**src/rtl/counter_core_pkg.sv**
```systemverilog
// Default geometry for counter_core instances.
// Instances that need another width or step override the parameters directly.
package counter_core_pkg;

  localparam int unsigned DEFAULT_WIDTH = 8;
  localparam int unsigned DEFAULT_STEP  = 1;

endpackage

```
**src/rtl/counter_core.sv**
```systemverilog
// Enable-gated modulo-2^WIDTH up-counter with a registered count, a terminal-count
// decode and a one-cycle wrap pulse for cascading counters or building timers.
module counter_core
  import counter_core_pkg::*;
#(
  parameter int unsigned WIDTH = DEFAULT_WIDTH,
  parameter int unsigned STEP  = DEFAULT_STEP
) (
  input  logic             clk,
  input  logic             reset,
  input  logic             enable,
  output logic [WIDTH-1:0] out,
  output logic             tc,
  output logic             wrap
);

  // The largest count that can still advance by STEP without overflowing.
  localparam logic [WIDTH-1:0] TC_LIMIT = {WIDTH{1'b1}} - WIDTH'(STEP);

  logic [WIDTH:0] sum;

  // One extra bit holds the carry, so overflow is visible without a compare.
  assign sum = {1'b0, out} + (WIDTH + 1)'(STEP);

  always_ff @(posedge clk) begin
    // NOTE: non-blocking assignments keep out and wrap sampling the same pre-edge
    // values; blocking ones would make the result depend on statement order.
    if (reset) begin
      out  <= '0;
      wrap <= 1'b0;
    end else begin
      wrap <= enable & sum[WIDTH];
      if (enable) begin
        out <= sum[WIDTH-1:0];
      end
    end
  end

  assign tc = (out > TC_LIMIT);

endmodule

```
**config.mk**
```make
export PLATFORM = ihp-sg13g2
export DESIGN_NAME = counter_core
export DESIGN_NICKNAME = d
export VERILOG_FILES = /design/src/rtl/counter_core_pkg.sv /design/src/rtl/counter_core.sv
export SDC_FILE = /design/constraint.sdc
export NUM_CORES = 1
export LEC_CHECK = 0
export ABC_AREA = 1
export BUFFER_PORTS_ARGS = -buffer_cell sg13g2_buf_4
export CAP_MARGIN = 20
export CORE_AREA = 24 24 87 90
export DETAILED_ROUTE_END_ITERATION = 12
export DIE_AREA = 0 0 111 114
export SYNTH_ARGS = -nofsm -noshare
export SYNTH_HDL_FRONTEND = slang
export SYNTH_SLANG_ARGS = --single-unit
```
**constraint.sdc**
```tcl
create_clock -name clk -period 0.9 [get_ports clk]
set_input_delay 0.045 -clock clk [delete_from_list [all_inputs] [get_ports clk]]
set_output_delay 0.045 -clock clk [all_outputs]
set_load 0.01 [all_outputs]
```
==> results of run 1 <==
## area by class of cell
| type | count | area share [%] |
|---|---|---|
| Clock buffer | 3 | 2.59 |
| Clock inverter | 1 | 0.517 |
| Inverter | 6 | 3.10 |
| Multi-Input combinational cell | 32 | 28.3 |
| Sequential cell | 9 | 42.8 |
| Tie cell | 9 | 6.21 |
| Timing Repair Buffer | 12 | 16.6 |
## power by group through the flow
| stage | Sequential [mW] | Clock [mW] | Combinational [mW] |
|---|---|---|---|
| after floorplan | 0.560 | 0 | 0.0143 |
| after global placement | 0.559 | 0 | 0.0335 |
| after detailed placement | 0.559 | 0 | 0.0336 |
| after CTS | 0.550 | 0.163 | 0.0337 |
| after global routing | 0.552 | 0.181 | 0.0390 |
| final | 0.553 | 0.154 | 0.0341 |
## cell usage in the layout, fill, tap and decap left out, drive strengths merged
cell,netlist,routed
a21oi,1,1
and2,2,2
buf,0,15
dfrbpq,9,9
inv,6,7
nand2,7,7
nand3,1,1
nand4,2,2
nor2,9,9
nor2b,2,2
nor3,7,7
o21ai,1,1
tiehi,1,9
## Yosys cell counts
cell / count
o21ai_1: 1
nand4_1: 2
inv_1: 6
a21oi_1: 1
nand3_1: 1
nor3_1: 6
nand2_1: 5
and2_1: 2
dfrbpq_1: 9
nor2_2: 1
nor2b_1: 2
nor3_2: 1
nand2_2: 2
nor2_1: 8
tiehi: 1
## cells by family (layout without fill, tap and decap cells)
logic type	Yosys count	count (layout)
flip-flops	9	9
buffers and inverters	6	22
other	1	9
AND/OR/NAND/NOR	30	30
AO/OA/AOI/OAI	2	2
## registers in the layout (all words and copies together) (netlist names)
signal,flops
out,8
wrap,1
## metrics by stage
stage | setup slack, ns | area [µm²] | util, % | hold slack (ns) | power, mW
after global placement | 0.0883 | 996 | 26.2 | 0.204 | 0.593
after CTS | 0.0193 | 1030 | 27.1 | 0.0304 | 0.747
final | 0.0801 | 1050 | 27.7 | 0.0342 | 0.741
after floorplan | 0.136 | 822 | - | 0.101 | 0.574
after global routing | 0.00398 | 1050 | 27.7 | 0.0206 | 0.772
after detailed placement | 0.0791 | 996 | 26.2 | 0.208 | 0.593
## worst max-delay path by stage
stage | from | end | slack [ns] | cells after the start
2_1_floorplan | out[1] | out[6] | 0.14 | 4
3_3_place_gp | out[0] | out[6] | 0.09 | 4
3_5_place_dp | out[1] | out[6] | 0.08 | 4
4_1_cts | out[1] | tc | 0.02 | 4
5_1_grt | out[1] | out[6] | 0.004 | 6
6_report | out[1] | out[6] | 0.08 | 4
## layer usage
metal   GRT usage, %  routed length (µm)  up-vias
Metal4             0                  22        0
Metal5             0                   0        -
Metal2          4.28                 711      149
Metal3          2.61                 649        2
Metal1             -                   -      198
## what timing repair did
action / 4_1_cts / 5_1_grt
endpoints found under the setup margin: 0 / 4
hold endpoints to repair: 0 / 0
setup buffers: 0 / 0
gates resized for setup: 0 / 7
hold buffers: 0 / 0
## critical path, stage by stage, from the launching register on
cell      delay (ns)
dfrbpq_2        0.21
nand2_2         0.08
nor3_2          0.16
nand4_1         0.15
nor2b_1         0.10
==> flow_summary.json, run 1 <==
{
  "status": "completed",
  "fin_nets": 76,
  "area_delta_synth_final_pct": 37.8,
  "maxSlewViolCount": 0,
  "reg2reg_to": "out[6]",
  "cp.required_ns": 0.94,
  "rsz0062_at_grt": "no",
  "dpl.hpwl_um": 1170,
  "ys_top_cells_by_area": "dfrbpq_1 58%, nor2_1 7.6%, nor3_1 7.1%, nand2_1 4.8%, inv_1 4.3%",
  "r2r_setup_slack_ns": 0.08,
  "p_int_mw": 0.634,
  "clockPowerShare_pct": 20.8,
  "antenna_found_initial": 0,
  "setup_violations": 0,
  "avgRoutedWirePerCell_um": 19.2,
  "cts_tree": "built",
  "syn_area_per_cell_um2": 15.9,
  "detail_route.first_pass.iterations": 3,
  "min_period_ns": 0.820,
  "muxShareOfSynthArea_pct": 0,
  "power.leakage_nw": 172,
  "ys_seq_elements": 9,
  "start_kind": "flip-flop",
  "yosysUniqueCellTypes": 15,
  "port_buffers": 12,
  "place_inst": 68,
  "avgViaCountPerCell": 4.85,
  "synth_cells": 48,
  "multi_input_comb_area_um2": 298,
  "vdd_ir_drop_max_v": 0.00455,
  "power_switching_mw": 0.107,
  "seqCellArea_um2": 450,
  "ios": 13,
  "synthSimpleGateAreaFrac_pct": 34.7,
  "drv_fanout": 0,
  "rr_worst_depth": 4,
  "ys_seq_area_share_pct": 57.7,
  "insertion_delay_ns": 0.16,
  "drc_errors": 0,
  "die_x_um": 111,
  "htreeDepth": 1,
  "grt_pass1_wl_um": 2200,
  "grt_pass1_vias": 357,
  "hold_viol": 0,
  "synth_compound_area_share_pct": 2.38,
  "die_h_um": 114,
  "hp-class": "in -> reg",
  "coreArea_um2": 3800,
  "yosysTopAreaCellShare_pct": 57.7,
  "period_share_pct": 91.1,
  "drt_iter0_drc": 16,
  "cts_num_sinks": 9,
  "min_path_cells": 2,
  "cp.arrival_ns": 0.86,
  "grt_max_degree": 7,
  "place_congestion": 0.505,
  "instances_no_fill": 72,
  "end_kind": "flip-flop",
  "yosys.area.top_type": "dfrbpq_1",
  "clockBufferDepth": 2,
  "num_rows": 16,
  "powerDensity_nw_per_um2": 704,
  "worst_slew_pin_slew_ns": 0.146,
  "grt_usage_pct": 1.67,
  "r2r_start": "out[1]",
  "drv_cap": 0,
  "fmax_ghz": 1.22,
  "p_seq_share_pct": 74.6,
  "cts_root_buf": "buf_2",
  "path_max_fanout": 4,
  "n_antenna_cell": 0,
  "skew_ns": 0.00736,
  "power_frac_comb_pct": 4.6,
  "syn_area_um2": 764,
  "vias": 349,
  "fillers": 283,
  "critical_path_class": "reg -> reg",
  "antenna_left": 0,
  "die_area_um2": 12700,
  "synth_warnings": 1,
  "synth-xor-area-share_pct": 0,
  "drive_above_1_share_pct": 36.1,
  "synth_comb_area_leader": "simple AND/OR/NAND/NOR gates",
  "hp-start": "reset",
  "cts_buffers": 3,
  "start_util_pct": 20.1,
  "setup_tns_ns": 0,
  "hold_path_end": "wrap",
  "relSlewSlack_pct": 94.2,
  "grt_overflow": 0,
  "routed_wl_um": 1380,
  "n_tap_cell": 0,
  "cts.clk_slew.worst_paths_ns": 0.06,
  "sw_frac_of_total_pct": 14.5
}
Note: power is estimated with default switching activity, not from simulation.
==> inputs of run 2 (changes only) <==
Settings changed: CORE_AREA 24 24 87 90 to 18 18 81 84, DIE_AREA 0 0 111 114 to 0 0 99 102.
==> run 2 against run 1 <==
Net effect: critical endpoint is now out[7]; sequential share of layout area is 1.9 points lower; hold slack better by 0.0035 ns; register-to-register slack better by 0.02 ns.
==> flow_summary.json, run 2 (synthesized netlist as in run 1, its figures left out) <==
{
  "vdd_ir_drop_max_v": 0.0135,
  "min_period_ns": 0.798,
  "htreeDepth": 1,
  "fin_nets": 83,
  "coreArea_um2": 4010,
  "grt_pass1_vias": 362,
  "path_max_fanout": 4,
  "start_kind": "flip-flop",
  "status": "completed",
  "critPathSlowestCell": "dfrbpq_2",
  "hp-class": "in -> reg",
  "cts_buffers": 3,
  "cts.clk_slew.worst_paths_ns": 0.06,
  "antenna_left": 0,
  "die_x_um": 99,
  "final_util_pct": 27.6,
  "place_congestion": 0.458,
  "fmax_ghz": 1.25,
  "antenna_found_initial": 0,
  "final_cell_mix": "12 x buf_4, 9 x tiehi, 8 x nor2_1, 7 x inv_1, 7 x buf_1",
  "power.leakage_nw": 184,
  "grt_overflow": 0,
  "skew_ns": 0.00353,
  "hold_viol": 0,
  "n_tap_cell": 0,
  "max_stage_delay_ns": 0.21,
  "vias": 369,
  "port_buffers": 12,
  "setup_violations": 0,
  "grt_max_degree": 7,
  "cp.arrival_ns": 0.84,
  "dpl.hpwl_um": 1120,
  "worst_slew_pin_slew_ns": 0.136,
  "crit_family": "simple AND/OR/NAND/NOR gates",
  "reg.largest.list": "out x8, wrap x1",
  "period_share_pct": 88.7,
  "routed_wl_um": 1440,
  "grt_pass1_wl_um": 2180,
  "end_kind": "flip-flop",
  "relSlewSlack_pct": 94.6,
  "n_antenna_cell": 0,
  "cts_tree": "built",
  "insertion_delay_ns": 0.16,
  "drt_iter0_drc": 53,
  "avgViaCountPerCell": 4.67,
  "area_delta_synth_final_pct": 44.7,
  "grt_usage_pct": 2.10,
  "ios": 13,
  "max_flop_register": "out",
  "die_h_um": 102,
  "drc_errors": 0,
  "clockBufferDepth": 2,
  "start_util_pct": 19.0,
  "cts_num_sinks": 9,
  "maxSlewViolCount": 0,
  "die_area_um2": 10100,
  "cts_root_buf": "buf_2",
  "fillers": 287,
  "num_rows": 17,
  "drive_above_1_share_pct": 34.2,
  "critical_path_class": "reg -> reg",
  "crit_buf_inv": 0,
  "cp.required_ns": 0.94,
  "detail_route.first_pass.iterations": 4,
  "drv_cap": 0,
  "avgRoutedWirePerCell_um": 18.2,
  "path_cells": "nand2_2 -> nor3_2 -> nand4_1 -> a21oi_1",
  "setup_tns_ns": 0,
  "final_common_cell": "buf_4",
  "powerDensity_nw_per_um2": 679,
  "drv_fanout": 0,
  "largest_reg_flops": 8
}
run 2: cell types whose count changed in the layout (fill, tap and decap cells not counted):
cell / before / now
buf_1: 0 / 7
dfrbpq_2: 5 / 6
dfrbpq_1: 4 / 3
run 2: power breakdown:
group | total (mW) | internal, mW | switching, mW
Sequential | 0.553 | 0.548 | 0.00426
Combinational | 0.0395 | 0.0188 | 0.0207
Clock | 0.158 | 0.0696 | 0.0886
Total | 0.750 | 0.637 | 0.114
run 2: per-stage QoR:
stage / worst slack, ns / total power, mW / instances / instance area (µm²) / hold slack [ns]
after detailed placement: 0.0643 / 0.593 / 68 / 996 / 0.207
after global routing: -0.000105 / 0.785 / 79 / 1100 / 0.0268
final: 0.102 / 0.750 / 79 / 1100 / 0.0377
after CTS: 0.0135 / 0.750 / 72 / 1030 / 0.0331
after global placement: 0.0675 / 0.592 / 68 / 996 / 0.205
after floorplan: 0.136 / 0.574 / 56 / 822 / 0.101
run 2: timing repair:
action                                  CTS  global route
hold buffers                              0             0
setup buffers                             0             7
gates resized for setup                   0             8
endpoints found under the setup margin    0             3
run 2: area by class of cell:
cell class              instances  area, µm²  area share (%)
repair buffers                 19        225            20.4
flip-flops and latches          9        452            40.9
clock inverters                 1       5.44           0.493
tie cells                       9       65.3            5.91
clock buffers                   3       27.2            2.46
multi-input cells              32        298            26.9
inverters                       6       32.7            2.96
run 2: final timing paths:
path	end	depth (start not counted)	from	slack (ns)
max	out[7]	4	out[0]	0.10
min	wrap	2	reset	0.04
max reg2reg	out[7]	4	out[0]	0.10
min reg2reg	out[7]	2	out[7]	0.34
run 2: per-layer routing:
metal	global-route usage, %	wire [µm]	vias to the layer above
Metal1	-	-	212
Metal2	4.80	738	157
Metal3	3.68	701	0
Metal4	0	0	0
Metal5	0	0	-
==> inputs of run 3 (changes only) <==
==> constraint.sdc (replaced) <==
create_clock -name clk -period 0.9 [get_ports clk]
set_input_delay 0.045 -clock clk [delete_from_list [all_inputs] [get_ports clk]]
set_output_delay 0.045 -clock clk [all_outputs]
set_load 0.05 [all_outputs]
==> run 3 against run 2 <==
Net effect: wire length shrank 7.3%; clock power is essentially flat; critical path depth is the same; core utilization grew 0.45 points; clock skew shrank 0.0018 ns; global-route usage grew 0.063 points; first-iteration DRC count shrank 40%; critical endpoint is now tc; via count grew 3.5%; sequential power is essentially flat.
==> flow_summary.json, run 3 (synthesized netlist as in run 1, its figures left out) <==
{
  "min_period_ns": 0.834,
  "hold_viol": 0,
  "htreeDepth": 1,
  "dpl.hpwl_um": 1060,
  "n_antenna_cell": 0,
  "grt_pass1_vias": 380,
  "hp-class": "in -> reg",
  "cts_tree": "built",
  "cts_buffers": 3,
  "layout_setup_ws_ns": 0.0660,
  "multi_input_comb_area_um2": 299,
  "largest_reg_flops": 8,
  "grt_overflow": 0,
  "final_common_cell": "buf_4",
  "drv_cap": 0,
  "routed_wl_um": 1340,
  "die_area_um2": 10100,
  "setup_violations": 0,
  "antenna_found_initial": 0,
  "coreArea_um2": 4010,
  "path_max_fanout": 4,
  "fmax_ghz": 1.20,
  "n_tap_cell": 0,
  "die_x_um": 99,
  "rsz0062_at_grt": "yes",
  "powerDensity_nw_per_um2": 673,
  "detail_route.first_pass.iterations": 2,
  "critical_path_class": "reg -> out",
  "status": "completed",
  "r2r_start": "out[0]",
  "hp-start": "reset",
  "grt_pass1_wl_um": 2280,
  "worst_slew_pin_slew_ns": 0.145,
  "place_inst": 68,
  "holdBufCountCts": 0,
  "cts_root_buf": "buf_2",
  "power.leakage_nw": 184,
  "seqCellArea_um2": 452,
  "cts_num_sinks": 9,
  "skew_ns": 0.00178,
  "cp.arrival_ns": 0.79,
  "port_buffers": 12,
  "avgViaCountPerCell": 4.78,
  "setup_tns_ns": 0,
  "fin_nets": 84,
  "crit_start": "out[1]",
  "cp.required_ns": 0.85,
  "fillers": 283,
  "avgRoutedWirePerCell_um": 16.7,
  "final_cell_mix": "11 x buf_4, 9 x tiehi, 8 x nor2_1, 8 x buf_1, 7 x inv_1",
  "grt_usage_pct": 2.16,
  "reg.largest.list": "out x8, wrap x1",
  "reg2reg_to": "out[5]",
  "maxSlewViolCount": 0,
  "final_util_pct": 28.0,
  "grt_max_degree": 7,
  "period_share_pct": 92.7,
  "relSlewSlack_pct": 94.2,
  "min_path_cells": 2,
  "r2r_setup_slack_ns": 0.08,
  "max_flop_register": "out",
  "area_delta_synth_final_pct": 47.0,
  "rr_worst_depth": 6,
  "place_congestion": 0.459,
  "instances_no_fill": 80,
  "end_kind": "primary output",
  "drc_errors": 0,
  "cts.clk_slew.worst_paths_ns": 0.05,
  "hold_path_end": "wrap",
  "clockBufferDepth": 2,
  "vias": 382,
  "drv_fanout": 0,
  "vdd_ir_drop_max_v": 0.00132,
  "dp_slack_ns": 0.0907,
  "antenna_left": 0,
  "start_util_pct": 19.0,
  "insertion_delay_ns": 0.16,
  "start_kind": "flip-flop",
  "die_h_um": 102,
  "drive_above_1_share_pct": 35.0,
  "drt_iter0_drc": 32,
  "ios": 13,
  "num_rows": 17
}
run 3: metal layers:
| layer | routed length [µm] | GRT usage, % | share of wire (%) |
|---|---|---|---|
| Metal3 | 696 | 3.79 | 52 |
| Metal2 | 626 | 4.94 | 47 |
| Metal5 | 0 | 0 | 0 |
| Metal4 | 12 | 0 | 0.90 |
run 3: area by class of cell:
class / instances / share of cell area [%]
Inverter: 6 / 2.91
Multi-Input combinational cell: 32 / 26.7
Sequential cell: 9 / 40.2
Timing Repair Buffer: 20 / 21.5
Clock buffer: 3 / 2.42
Clock inverter: 1 / 0.485
Tie cell: 9 / 5.82
run 3: worst max path at each step:
| stage | depth (start not counted) | to |
|---|---|---|
| finish | 4 | tc |
| global route | 6 | out[5] |
| detailed placement | 4 | out[6] |
| CTS | 4 | tc |
| global placement | 4 | out[6] |
| floorplan | 4 | out[6] |
run 3: per-stage QoR:
step / total power, mW / hold WS (ns) / area [µm²]
finish: 0.756 / 0.0314 / 1120
global route: 0.788 / 0.0202 / 1120
CTS: 0.763 / 0.0271 / 1040
detailed placement: 0.605 / 0.206 / 1000
global placement: 0.605 / 0.205 / 1000
floorplan: 0.586 / 0.101 / 827
run 3: timing repair:
| action | 4_1_cts | 5_1_grt |
|---|---|---|
| setup buffers | 0 | 8 |
| pin swaps | 0 | 5 |
| gates resized for setup | 1 | 6 |
| endpoints found under the setup margin | 1 | 4 |
run 3: power breakdown:
| part | internal, mW | switching (mW) |
|---|---|---|
| sequential | 0.549 | 0.00440 |
| clock | 0.0695 | 0.0871 |
| combinational | 0.0175 | 0.0283 |
run 3: critical path: stages, from the launching register on:
cell and delay [ns]:
dfrbpq_2 0.21, nand2_2 0.08, nor3_2 0.12, and2_2 0.13, buf_8 0.09
